### config.mk
export PLATFORM = asap7
export DESIGN_NAME = dmem_loader
export DESIGN_NICKNAME = d
export VERILOG_FILES = /design/src/rtl/dmem_loader_pkg.sv /design/src/rtl/dmem_byte_sel.sv /design/src/rtl/dmem_loader.sv
export VERILOG_INCLUDE_DIRS = /design/src /design/src/rtl
export SDC_FILE = /design/constraint.sdc
export NUM_CORES = 1
export LEC_CHECK = 0
export ABC_AREA = 0
export BUFFER_PORTS_ARGS = -buffer_cell BUFx2_ASAP7_75t_R
export CORE_MARGIN = 1
export CORE_UTILIZATION = 28
export CORNER = WC
export CTS_CLUSTER_SIZE = 10
export DETAILED_ROUTE_END_ITERATION = 10
export HOLD_SLACK_MARGIN = 12.0
export PLACE_DENSITY_LB_ADDON = 0.3
export SYNTH_ARGS = -nofsm -noshare
export SYNTH_HDL_FRONTEND = slang
export SYNTH_HIERARCHICAL = 1
export SYNTH_MINIMUM_KEEP_SIZE = 0
export SYNTH_SLANG_ARGS = --single-unit
### constraint.sdc
# times in ps, capacitances in fF
create_clock -name CLK -period 310 [get_ports CLK]
set_input_delay 0 -clock CLK [delete_from_list [all_inputs] [get_ports CLK]]
set_output_delay 0 -clock CLK [all_outputs]
set_load 1 [all_outputs]
### src/rtl/dmem_defs.vh
// rtl/dmem_defs.vh - DMEM geometry and loader state encodings
`ifndef DMEM_DEFS_VH
`define DMEM_DEFS_VH

localparam int DMEM_ADDR_W = 3;
localparam int DMEM_DATA_W = 8;
localparam int DMEM_BYTES  = 8;

typedef enum logic [1:0] {
   START = 2'd0,
   IDLE  = 2'd1,
   LOAD  = 2'd2,
   READY = 2'd3
} state_t;

`endif

### src/rtl/dmem_loader_pkg.sv
// rtl/dmem_loader_pkg.sv - shared types and constants for the DMEM image loader
package dmem_loader_pkg;

   `include "dmem_defs.vh"

   // Index of the final image byte; reaching it with MEM_RDY ends the load.
   localparam logic [DMEM_ADDR_W-1:0] LAST_IDX = DMEM_ADDR_W'(DMEM_BYTES - 1);

endpackage

### src/rtl/dmem_byte_sel.sv
// rtl/dmem_byte_sel.sv - 8:1 mux picking the image byte for the current load index
module dmem_byte_sel
   import dmem_loader_pkg::*;
(
   input  logic [DMEM_DATA_W-1:0] d0,
   input  logic [DMEM_DATA_W-1:0] d1,
   input  logic [DMEM_DATA_W-1:0] d2,
   input  logic [DMEM_DATA_W-1:0] d3,
   input  logic [DMEM_DATA_W-1:0] d4,
   input  logic [DMEM_DATA_W-1:0] d5,
   input  logic [DMEM_DATA_W-1:0] d6,
   input  logic [DMEM_DATA_W-1:0] d7,
   input  logic [DMEM_ADDR_W-1:0] sel,
   output logic [DMEM_DATA_W-1:0] q
);

   // Purely combinational: image bytes are used live, never captured.
   always_comb begin
      q = d0;
      case (sel)
         3'd0: q = d0;
         3'd1: q = d1;
         3'd2: q = d2;
         3'd3: q = d3;
         3'd4: q = d4;
         3'd5: q = d5;
         3'd6: q = d6;
         3'd7: q = d7;
         default: q = d0;
      endcase
   end

endmodule

### src/rtl/dmem_loader.sv
// rtl/dmem_loader.sv - copies an 8-byte image into DMEM and arbitrates the CPU write port
module dmem_loader
   import dmem_loader_pkg::*;
#(
   parameter int AUTO_LOAD = 1
) (
   input  logic                   CLK,
   input  logic                   RST_N,
   input  logic [DMEM_DATA_W-1:0] D0,
   input  logic [DMEM_DATA_W-1:0] D1,
   input  logic [DMEM_DATA_W-1:0] D2,
   input  logic [DMEM_DATA_W-1:0] D3,
   input  logic [DMEM_DATA_W-1:0] D4,
   input  logic [DMEM_DATA_W-1:0] D5,
   input  logic [DMEM_DATA_W-1:0] D6,
   input  logic [DMEM_DATA_W-1:0] D7,
   input  logic                   RELOAD,
   input  logic                   CPU_WE,
   input  logic [DMEM_ADDR_W-1:0] CPU_ADDR,
   input  logic [DMEM_DATA_W-1:0] CPU_WDATA,
   input  logic                   MEM_RDY,
   output logic                   MEM_WE,
   output logic [DMEM_ADDR_W-1:0] MEM_ADDR,
   output logic [DMEM_DATA_W-1:0] MEM_WDATA,
   output logic                   CPU_STALL,
   output logic                   BUSY,
   output logic                   DONE
);

   state_t                 state;
   state_t                 next_state;
   logic [DMEM_ADDR_W-1:0] idx;
   logic                   done_q;
   logic [DMEM_DATA_W-1:0] img_byte;
   logic                   load_entry;
   logic                   last_write;

   dmem_byte_sel u_byte_sel (
      .d0  (D0),
      .d1  (D1),
      .d2  (D2),
      .d3  (D3),
      .d4  (D4),
      .d5  (D5),
      .d6  (D6),
      .d7  (D7),
      .sel (idx),
      .q   (img_byte)
   );

   // LOAD is entered only from another state, so idx restarts exactly once per load.
   assign load_entry = (state != LOAD) && (next_state == LOAD);
   assign last_write = (state == LOAD) && MEM_RDY && (idx == LAST_IDX);

   // State, index and completion flag; reset is synchronous only.
   always_ff @(posedge CLK) begin
      if (!RST_N) begin
         state  <= START;
         idx    <= '0;
         done_q <= 1'b0;
      end else begin
         state <= next_state;
         if (load_entry) begin
            idx <= '0;
         end else if ((state == LOAD) && MEM_RDY) begin
            idx <= idx + 3'd1;
         end
         if (last_write) begin
            done_q <= 1'b1;
         end else if (load_entry) begin
            done_q <= 1'b0;
         end
      end
   end

   // Next-state and write-port arbitration; loader owns DMEM outside IDLE/READY.
   always_comb begin
      next_state = state;
      MEM_WE     = 1'b0;
      MEM_ADDR   = '0;
      MEM_WDATA  = '0;
      CPU_STALL  = 1'b1;
      BUSY       = 1'b0;
      case (state)
         START: begin
            next_state = (AUTO_LOAD != 0) ? LOAD : IDLE;
         end
         IDLE, READY: begin
            MEM_WE    = CPU_WE;
            MEM_ADDR  = CPU_ADDR;
            MEM_WDATA = CPU_WDATA;
            CPU_STALL = 1'b0;
            if (RELOAD) begin
               next_state = LOAD;
            end
         end
         LOAD: begin
            MEM_WE    = 1'b1;
            MEM_ADDR  = idx;
            MEM_WDATA = img_byte;
            BUSY      = 1'b1;
            if (MEM_RDY && (idx == LAST_IDX)) begin
               next_state = READY;
            end
         end
         default: begin
            next_state = START;
         end
      endcase
   end

   assign DONE = done_q;

endmodule

==> summary by stage, run 1 <==
Logic synthesis
Among all flip-flop cells after synthesis, the most frequent one is DFFHQNx1. The count of cell types in the netlist is 24. The top cell type by total area after synthesis is AND2x2.

The average instance area after synthesis is 0.106 sq um. The synthesis warning total is 33. The post-synthesis net count is 217.

The async set or reset register ratio after synthesis is 0%. Yosys attributes the largest share of cell area to AND2x2 21%, AO21x1 19%, AO22x1 15%. The number of cells produced by synthesis is 137. The share of Yosys cell area claimed by the top area cell type is 20.5%. The post-synthesis instance area is 14.5 sq um. The synthesized design contains 6 register bits. Of the synthesized area, sequential elements account for 12.1%.

Timing
The final period utilization is 139%. Final hold analysis gives a worst-case slack of 14.8 ps. The final number of max-transition violations came to 0. Between clock sinks in the finished design, the worst skew comes to 3.45 ps. Setup slack on the critical path of the routed design comes to -120 ps.

The number of failing hold endpoints at the final stage is 0. The time the final worst path needs with I/O delays and setup is 430 ps. Setup repair after global routing could not meet its margin everywhere. The maximum achievable frequency is 2330 MHz. Setup violations remaining at the end of the flow were counted as 12. The setup TNS after final layout is -1088 ps.

The slew at the pin closest to its max-slew limit is 59.0 ps. Measured against its own limit, the worst slew margin works out to 81.6%.

Global routing
The global-route wire length before repair is 776 um. Entering global routing, the biggest net connects 18 pins. The total global routing overflow is 0. The number of global-route vias before repair is 1712. For this run, the total global-route usage over all layers was measured as 7.02%.

Power and ir drop
The worst ir drop on vdd is 813 uV. For this design the ratio of total power to cell area is 2660 mW/mm^2. Summed over all cells, the static leakage comes to 377 nW.

Clock tree
The library cell used as clock root buffer is BUFx2. The number of sinks on the clock net is 6. TritonCTS built the clock tree. The number of levels the H-tree was split into is 1.

Clock latency on the worst-skew pair, taken at its later pin, is 53 ps. The maximum root-to-sink buffer count is 2. Clock-pin slew was measured on the worst setup and hold paths at 21 ps. The number of buffers created by CTS is 3.

Die
In this run the core area contains 26 standard-cell rows. Once the floorplan was initialized, standard cells occupied 29.0% of the core. The die is 9.19 um wide. The floorplan step defined a die boundary enclosing 84.5 sq um. The area of the core region is 50.0 sq um.

From bottom edge to top edge, the die measures 9.19 um. During I/O placement, the number of pins put on the boundary was 95.

Status
The final reports fail on negative setup slack. The run finished, with violations left.

Final layout
The number of cells in the finished layout apart from fillers is 306. The final design instance area without fill is 25.2 sq um. The area of the multi-input gates is 11.8 sq um. In the final layout, the share of cells above drive strength 1 is 67.3%. The layout has 309 filler cells. Leaving out fill and tap cells, the most frequent cells in the layout are 109 x BUFx2, 32 x AO21x1, 28 x AND2x2. In the final layout, flip-flops and latches occupy 1.75 sq um.

The core utilization of the finished layout is 50.4%. The commonest non-fill, non-tap cell in the layout is BUFx2. The layout overhead on the synthesized area is 74.0%. The repair_antennas step left the layout with diodes totalling 0. The final layout contains 336 nets.

Setup path
The endpoint class of the critical path is an output port. The worst endpoint data arrival time is 430 ps. The critical path data required time is 310 ps. The biggest fanout along the worst timing path is 6. For the worst flop-to-flop path, the logic depth is 6. The critical path starts at idx[0]. The type of origin of the critical path is a flop. The startpoint-to-endpoint class of the critical path is reg -> out. The worst register-to-register path begins at idx[0].

Drt
The routed wirelength normalized by instance count is 1.60 um. The DRC violation total after the first TritonRoute iteration is 14. The via density per instance is 5.72. The number of iterations in the first detailed-routing pass is 3.

The remaining antenna violation count after routing is 0. The final wirelength is 490 um. The final routed DRC violation total is 0. The via count is 1749.

Min path
The startpoint of the lowest-slack hold path is RELOAD. The worst hold path belongs to the class in -> reg. The worst hold path stage count is 4.

Placed design
At the end of routability-driven placement, the weighted congestion stood at 0.504. After detailed placement, the design holds a cell count of 292. Input and output buffers added on the ports amount to 94. The standard cell area after detailed placement is 23.5 sq um.

The half-perimeter wire length after detailed placement is 420 um.

Run
Max-cap violations in this run came to 0.
-- registers in the layout, summed over array words and instances (netlist names) --
register	cells
DONE	1
idx	3
state	2
-- timing repair --
item                                    4_1_cts  5_1_grt
hold endpoints to repair                      5        0
hold buffers                                  5        0
resized for setup                            16        8
setup buffers                                 2        3
pin swaps                                    12        9
endpoints found under the setup margin       10       14
gates cloned                                  1        0
-- routing by layer --
metal  GRT usage, %  up-vias  routed length [um]
M6                0        0                   0
M4             2.62       52                  53
M5             4.97        0                  53
M1                -      738                   -
M2             15.6      829                 190
M3             11.6      130                 193
M7                0        -                   0
-- cells in the mapped netlist (all sizes together), types with 2 or more instances --
cell type,number
NOR2,3
AND4,3
INV,11
OA21,2
AND2,35
AO22,18
BUF,8
DFFHQN,6
AND3,4
AO221,7
AO21,32
OR4,2
-- logic make-up after synthesis --
| group | share of synthesized area (%) |
|---|---|
| AOI/OAI and AO/OA | 46.0 |
| and+or+nand+nor | 31.3 |
| buffers and inverters | 9.46 |
| DFF | 12.1 |
| xor gates and xnor gates | 1.21 |
-- through the flow --
step | power, W | setup WS [ps]
after detailed placement | 0.0000502 | -66.8
after global routing | 0.0000697 | -129
after global placement | 0.0000501 | -62.2
after floorplan | 0.0000334 | -41.9
after CTS | 0.0000661 | -119
final | 0.0000672 | -120
-- worst paths after layout --
path	slack, ps	endpoint
setup / recovery	-120	MEM_WDATA[0]
hold / removal	15	state[1]
setup reg to reg	-46	DONE
hold reg to reg	98	DONE
-- critical path: stages, from the launching register on --
cell and delay (ps):
DFFHQNx1 89, INVx3 32, BUFx2 40, AND2x2 33, AO33x2 62, OR3x1 50, AO22x1 40, BUFx2 30
-- power breakdown --
| part | total (W) | leakage, nW | switching (W) | internal, W |
|---|---|---|---|---|
| registers | 0.0000185 | 15.8 | 0.000000198 | 0.0000183 |
| clock network | 0.0000143 | 2.83 | 0.00000666 | 0.00000764 |
| logic | 0.0000344 | 358 | 0.0000109 | 0.0000232 |
-- area by class of cell --
class	instances	area share, %
Multi-Input combinational cell	112	46.8
Inverter	11	2.31
Tap cell	52	6.01
Sequential cell	6	6.94
Timing Repair Buffer	122	37.1
Clock buffer	3	0.867
(Power assumes the default switching activity.)
==> run 2, diff against run 1 <==
--- a/config.mk
+++ b/config.mk
@@ -17,6 +17,4 @@
 export PLACE_DENSITY_LB_ADDON = 0.3
 export SYNTH_ARGS = -nofsm -noshare
 export SYNTH_HDL_FRONTEND = slang
-export SYNTH_HIERARCHICAL = 1
-export SYNTH_MINIMUM_KEEP_SIZE = 0
 export SYNTH_SLANG_ARGS = --single-unit
==> summary by stage, run 2 <==
Timing
The slew at the pin closest to its max-slew limit is 104 ps (+45.5 ps). The headroom to the max-slew limit is 67.3% (-14 points). The maximum achievable frequency is 2400 MHz (+3.2%). The number of setup violations in the final report was 13 (+1). The final period utilization is 134% (-4.3 points). The setup TNS after final layout is -965 ps (+122 ps). The number of failing hold endpoints at the final stage is 0 (unchanged).

The time the final worst path needs with I/O delays and setup was 416 ps (-13.4 ps). The final worst-path setup slack is -106 ps (+13.4 ps). Setup repair after global routing could not meet its margin everywhere. The final number of max-transition violations is 0 (unchanged). The worst-case clock skew is 2.39 ps (-1.06 ps).

Logic synthesis
The post-synthesis instance area is 14.4 sq um (-0.50%). The area share of and/or/nand/nor cells after synthesis is 27.1% (-4.2 points). By area, the combinational part of the netlist is dominated by compound AO/OA/AOI/OAI gates. Summed over all instances, the cell type with the most area after synthesis is AO221x1. The most used flip-flop cell after synthesis is DFFHQNx1. The share of Yosys cell area claimed by the top area cell type is 16.2% (-4.3 points). Ranked by total cell area, the synthesized netlist is headed by AO221x1 16%, DFFHQNx1 12%, AO21x1 10%. The post-synthesis net count was 213 (-1.8%). The sequential area share after synthesis is 12.1% (+0.061 points). The average instance area after synthesis is 0.108 sq um (+2.5%). The XOR/XNOR share of the synthesized area came to 1.11% (-0.095 points).

The post-synthesis compound-gate area fraction is 46.2% (+0.23 points). By count the netlist is led by 17 x AO21x1, 16 x AO221x1, 12 x AND2x2. The synthesis warning total came to 1 (-97%). The adder and majority gate portion of the synthesized area is 0% (unchanged). In the post-synthesis netlist, the cell with the most instances is AO21x1. The count of cell types in the netlist came to 24 (unchanged).

The register bit total from synthesis is 6 (unchanged). The number of cells produced by synthesis was 133 (-2.9%). The async set or reset register ratio after synthesis is 0% (unchanged).

Drt
The length of routed wiring on M2 was 188 um (-1.1%). The routed wirelength normalized by instance count is 1.75 um (+9.3%). The total length of routed M3 wires came to 226 um (+17%).

The via count came to 1804 (+3.1%). The M4 routed wirelength was 64 um (+21%). The via density per instance is 6.09 (+6.6%). The remaining antenna violation count after routing is 0 (unchanged). The final routed DRC violation total came to 0 (unchanged).

The DRC violation total after the first TritonRoute iteration is 72 (+58). The final wirelength is 518 um (+5.7%). The number of iterations in the first detailed-routing pass was 4 (+1).

Power and ir drop
The sequential share of power is 28.6% (+1.0 points). The switching power is 0.0000165 W (-6.7%). The part of the total power dissipated in combinational logic is 50.1% (-1.1 points). The design internal power is 0.0000481 W (-2.0%). The switching share of total power is 25.4% (-0.93 points). The total power draw is 0.0000650 W (-3.3%). The leakage power of the design is 339 nW (-10%).

The worst ir drop on vdd is 788 uV (-3.1%). The relative contribution of the clock network to total power is 21.3% (about the same). The power density normalized to cell area is 2650 mW/mm^2 (-0.70%).

Die
The overall die area is 84.2 sq um (-0.39%). The horizontal die dimension is 9.18 um (-0.20%). The placement row count is 26 (unchanged).

The top-level I/O count is 95 (unchanged). The floorplan die height came to 9.18 um (-0.20%). The initial core utilization was 28.8% (-0.15 points). The area of the core region is 50.0 sq um (unchanged).

Final layout
The layout overhead on the synthesized area is 70.4%. The filler cell count in the final layout is 305 (-1.3%). The final design instance area without fill is 24.6 sq um (-2.6%). The library cells used most frequently in the layout, excluding fill and tap cells, are 108 x BUFx2, 17 x AO21x1, 16 x AO221x1. The commonest non-fill, non-tap cell in the layout is BUFx2.

The flip-flop count of the largest register after layout is 3 (unchanged). The combined flip-flop and latch cell area came to 1.75 sq um (unchanged). The register with the most flip-flops in the final layout is idx. The total number of nets in the final design is 326 (-3.0%). The layout cell share with drive strength beyond 1 is 66.8% (-0.52 points).

The number of cells in the finished layout apart from fillers came to 296 (-3.3%). The number of diodes is 0 (unchanged). The core utilization of the finished layout is 49.1% (-1.3 points). The area of the multi-input gates is 11.0 sq um (-6.6%).

Clock tree
The clock slew seen by the registers of the worst setup and hold paths came to 19 ps (-3 ps). TritonCTS built the clock tree. The number of buffers created by CTS is 3 (unchanged).

The number of sinks on the clock net came to 6 (unchanged). The library cell used as clock root buffer is BUFx2. The maximum root-to-sink buffer count is 2 (unchanged).

The worst-skew pair later-pin latency is 52 ps (about the same). The number of levels the H-tree was split into is 1 (unchanged).

Global routing
The total global routing overflow was 0 (unchanged). The pin count of the biggest net entering global routing is 15 (-3). The global-route wire length before repair is 790 um (+1.8%). The number of global-route vias before repair is 1779 (+3.9%). The all-layer global routing usage was 7.23% (+0.21 points).

Placed design
The weighted congestion at the end of routability-driven global placement was 0.532 (+5.5%). The standard cell area after detailed placement is 23.1 sq um (-1.6%). The half-perimeter wire length after detailed placement is 427 um (+1.5%).

The total instance count after detailed placement came to 283 (-3.1%). The number of input and output port buffers inserted is 94 (unchanged).

Setup path
The endpoint class of the critical path is an output port. The worst endpoint data arrival time came to 416 ps (-13 ps). In this run the critical register-to-register path is launched from idx[2]. Among all stages on the critical path, the largest delay is contributed by DFFHQNx1. Walking the worst path, the cells encountered are BUFx6f > AND2x4 > AO21x1 > OA211x2 > AO221x1 > AO32x1 > BUFx3. The largest stage delay on the critical path is 91 ps (+2 ps). The endpoint of the lowest-slack register-to-register path is DONE.

The biggest fanout along the worst timing path is 11 (+5). The startpoint-to-endpoint class of the critical path is reg -> out. Following the worst setup path forward leads to its endpoint at MEM_WDATA[5]. The most critical setup path has its startpoint at idx[2].

The type of origin of the critical path is a flop. The depth of the worst register-to-register path is 7 (+1). The critical path data required time came to 310 ps (about the same). The setup slack of the worst register-to-register path is -49 ps (-3 ps).

Min path
The path class of the lowest-slack min-delay path is in -> reg. The worst hold path begins at MEM_RDY.

Status
The final reports fail on negative setup slack. The run finished, with violations left.

Run
The number of max-cap violations is 0 (unchanged).
-- run 2: cells by family after synthesis --
kind of cell | Yosys count
AO/OA/AOI/OAI | 57
flip-flops | 6
XOR/XNOR | 1
AND/OR/NAND/NOR | 42
buffers and inverters | 27
-- run 2: what timing repair did --
item,CTS,global route
pin swaps,1,0
gates cloned,0,1
setup buffers,1,2
setup endpoints to repair,14,14
hold endpoints to repair,4,0
hold buffers,6,0
gates resized for setup,12,4
-- run 2: worst min-delay path by stage --
stage | endpoint | slack, ps | cells after the start
finish | idx[0] | 36 | 4
global route | idx[0] | 36 | 4
CTS | DONE | 36 | 4
detailed placement | state[0] | 38 | 2
global placement | state[1] | 38 | 3
floorplan | state[1] | 4 | 2
-- run 2: metrics by stage --
| step | hold slack [ps] | setup slack, ps |
|---|---|---|
| 2_1_floorplan | 3.68 | -58.0 |
| 3_3_place_gp | 37.9 | -47.8 |
| 3_5_place_dp | 38.0 | -50.2 |
| 4_1_cts | 35.8 | -107 |
| 5_1_grt | 35.9 | -116 |
| 6_report | 36.2 | -106 |
-- run 2: routing by layer --
| layer | global-route usage [%] | share of wire, % | vias to the layer above |
|---|---|---|---|
| M1 | - | - | 729 |
| M2 | 14.8 | 36 | 873 |
| M3 | 14.1 | 44 | 161 |
| M4 | 2.44 | 12 | 41 |
| M5 | 3.75 | 7.5 | 0 |
| M6 | 0 | 0 | 0 |
| M7 | 0 | 0 | - |
-- run 2: layout make-up --
cell class	instances	share of cell area [%]
tap	52	6.17
inverter	10	1.84
multi-input combinational	101	44.9
clock buffer	3	0.890
timing repair buffer	124	39.1
sequential	6	7.12
-- run 2: power groups by stage --
stage	Clock (W)	Sequential [W]	Combinational [W]
3_3_place_gp	0	0.0000191	0.0000302
6_report	0.0000139	0.0000186	0.0000326
5_1_grt	0.0000148	0.0000186	0.0000340
2_1_floorplan	0	0.0000192	0.0000150
3_5_place_dp	0	0.0000191	0.0000304
4_1_cts	0.0000141	0.0000186	0.0000325
-- run 2: worst max-delay path: cells and delay by family, from the launching register on --
family	cells	cell delay, ps
AO/OA/AOI/OAI	4	169
flip-flops	1	91
buffers and inverters	2	72
AND/OR/NAND/NOR	1	31
==> run 3, diff against run 2 <==
--- a/config.mk
+++ b/config.mk
@@ -14,7 +14,7 @@
 export CTS_CLUSTER_SIZE = 10
 export DETAILED_ROUTE_END_ITERATION = 10
 export HOLD_SLACK_MARGIN = 12.0
-export PLACE_DENSITY_LB_ADDON = 0.3
+export PLACE_DENSITY_LB_ADDON = 0.05
 export SYNTH_ARGS = -nofsm -noshare
 export SYNTH_HDL_FRONTEND = slang
 export SYNTH_SLANG_ARGS = --single-unit
==> summary by stage, run 3 (synthesized netlist as in run 2, its figures left out) <==
Placed design
The half-perimeter wire length after detailed placement is 443 um (+3.9%). The number of input and output port buffers inserted was 94 (unchanged). The standard cell area after detailed placement was 23.3 sq um (+0.69%). The worst setup slack before clock tree synthesis is -52.2 ps (-2.00 ps). The weighted congestion at the end of routability-driven global placement is 0.545 (+2.4%). The total instance count after detailed placement was 285 (+0.71%).

Final layout
The layout cell share with drive strength beyond 1 was 67.1% (+0.27 points). Leaving out fill and tap cells, the most frequent cell in the layout is BUFx2. The total number of nets in the final design is 328 (+0.61%). The library cells used most frequently in the layout, excluding fill and tap cells, are 112 x BUFx2, 17 x AO21x1, 16 x AO221x1. The flip-flop count of the largest register after layout was 3 (unchanged). The number of cells in the finished layout apart from fillers is 298 (+0.68%). The final design instance area without fill is 24.8 sq um (+0.77%). From synthesis to final layout, the design area changed by 71.7%. The number of diodes is 0 (unchanged). The register ranked first by flip-flop count is idx.

Setup path
The largest stage delay on the critical path came to 90 ps (about the same). The depth of the worst register-to-register path is 6 (-1). The number of buffer and inverter instances along the worst setup path is 2 (unchanged). The biggest fanout along the worst timing path is 10 (-1). Among all stages on the critical path, the largest delay is contributed by DFFHQNx1. The signal on the critical path passes through BUFx6f > AND2x4 > AO21x1 > OA211x2 > AO221x1 > AO32x1 > BUFx3. On the critical path the largest part of the delay comes from compound AO/OA/AOI/OAI gates. The worst endpoint data arrival time was 416 ps (about the same). The setup slack of the worst register-to-register path is -23 ps (+26 ps). The number of cells on the critical path is 7 (unchanged).

The type of origin of the critical path is a flop. The critical path is of the reg -> out type. The endpoint class of the critical path is an output port. The critical path data required time is 310 ps (about the same).

Run
The number of max-cap violations was 0 (unchanged).

Drt
The final routed DRC violation total is 0 (unchanged). The via density per instance is 6.22 (+2.1%). The via count came to 1854 (+2.8%). The final wirelength is 546 um (+5.4%). The remaining antenna violation count after routing is 0 (unchanged).

The number of iterations in the first detailed-routing pass is 4 (unchanged). The routed wirelength normalized by instance count came to 1.83 um (+4.7%). The DRC violation total after the first TritonRoute iteration was 82 (+14%).

Timing
The final period utilization is 134% (about the same). The setup TNS after final layout came to -893 ps (+72.0 ps). The smallest hold slack is 13.8 ps (-22.4 ps). Setup repair after global routing could not meet its margin everywhere. The final worst-path setup slack is -106 ps (+0.0520 ps). The worst-case clock skew came to 3.06 ps (+0.674 ps).

The maximum achievable frequency is 2400 MHz (about the same). The time the final worst path needs with I/O delays and setup came to 416 ps (-0.0520 ps). The number of failing hold endpoints at the final stage is 0 (unchanged). The final number of max-transition violations is 0 (unchanged). The slew at the pin closest to its max-slew limit is 95.5 ps (-9.03 ps).

The headroom to the max-slew limit came to 70.2% (+2.8 points). The number of setup violations in the final report is 14 (+1).

Global routing
The M4 demand-to-capacity share in global routing is 2.30% (-0.14 points). The peak-usage layer in the global routing report is M2. The all-layer global routing usage was 7.60% (+0.37 points).

The global-route M2 utilization is 15.9% (+1.1 points). The global-route wire length before repair is 829 um (+4.9%). The number of global-route vias before repair came to 1889 (+6.2%). The pin count of the biggest net entering global routing was 15 (unchanged). The total global routing overflow is 0 (unchanged). The M3 demand-to-capacity share in global routing was 14.8% (+0.66 points).

Die
The floorplan die height is 9.18 um (unchanged). The overall die area is 84.2 sq um (unchanged). The horizontal die dimension is 9.18 um (unchanged). The top-level I/O count is 95 (unchanged). The initial core utilization is 28.8% (unchanged). The area of the core region is 50.0 sq um (unchanged). The placement row count is 26 (unchanged).

Power and ir drop
The power density normalized to cell area is 2620 mW/mm^2 (-0.95%). The leakage power of the design came to 354 nW (+4.4%). The worst ir drop on vdd is 599 uV (-24%).

Clock tree
The maximum root-to-sink buffer count was 2 (unchanged). The clock tree from TritonCTS is done. The number of buffers created by CTS is 3 (unchanged). The worst-skew pair later-pin latency is 52 ps (about the same). The library cell used as clock root buffer is BUFx2.

The clock slew seen by the registers of the worst setup and hold paths is 20 ps (about the same). The number of sinks on the clock net came to 6 (unchanged). The number of levels the H-tree was split into came to 1 (unchanged).

Status
The final reports fail on negative setup slack. The flow ran to the end, but the final reports show violations.

Min path
The path class of the lowest-slack min-delay path is in -> reg. The worst hold path stage count was 4 (unchanged).
run 3: cell count changes in the layout (fill, tap and decap cells not counted):
cell / change
INVx2: +1
BUFx3: -4
NOR2x1: +1
INVx1: -1
BUFx6f: +3
BUFx2: +4
NOR2x2: -2
run 3: through the flow:
step	utilization, %	total power [W]
6_report	49.5	0.0000649
3_5_place_dp	46.5	0.0000498
5_1_grt	49.5	0.0000672
2_1_floorplan	-	0.0000342
3_3_place_gp	46.5	0.0000495
4_1_cts	48.6	0.0000650
run 3: power by group:
group          total (W)  switching (W)  internal [W]
sequential     0.0000187    0.000000330     0.0000183
combinational  0.0000325     0.00000987     0.0000223
clock          0.0000137     0.00000611    0.00000763
total          0.0000649      0.0000163     0.0000482
run 3: path summary, 6_finish.rpt:
kind / startpoint / to
hold reg to reg: DONE / DONE
setup / recovery: idx[2] / MEM_WDATA[5]
hold / removal: RELOAD / state[1]
setup reg to reg: idx[0] / DONE
run 3: cell type report:
type	instances	area, sq um
Fill cell	321	25.3
Timing Repair Buffer	127	9.99
Multi-Input combinational cell	100	10.8
Inverter	10	0.467
Tap cell	52	1.52
Clock buffer	3	0.219
Sequential cell	6	1.75
run 3: metal layers:
layer	part of all wire, %	wire length (um)
M5	7.9	43
M4	10	55
M3	44	240
M6	0	0
M7	0	0
M2	38	206
run 3: worst reg2reg max path: cells and delay by family (launching register included):
family | cells | stage delay, ps
buffers and inverters | 3 | 104
and+or+nand+nor | 2 | 78
AOI/OAI and AO/OA | 1 | 41
DFF | 1 | 92
run 3: timing repair:
action | in CTS | in global routing
setup endpoints to repair | 14 | 14
hold buffers | 5 | 0
gates resized for setup | 10 | 9
setup buffers | 4 | 4
pin swaps | 0 | 1
endpoints found under the hold margin | 4 | 0
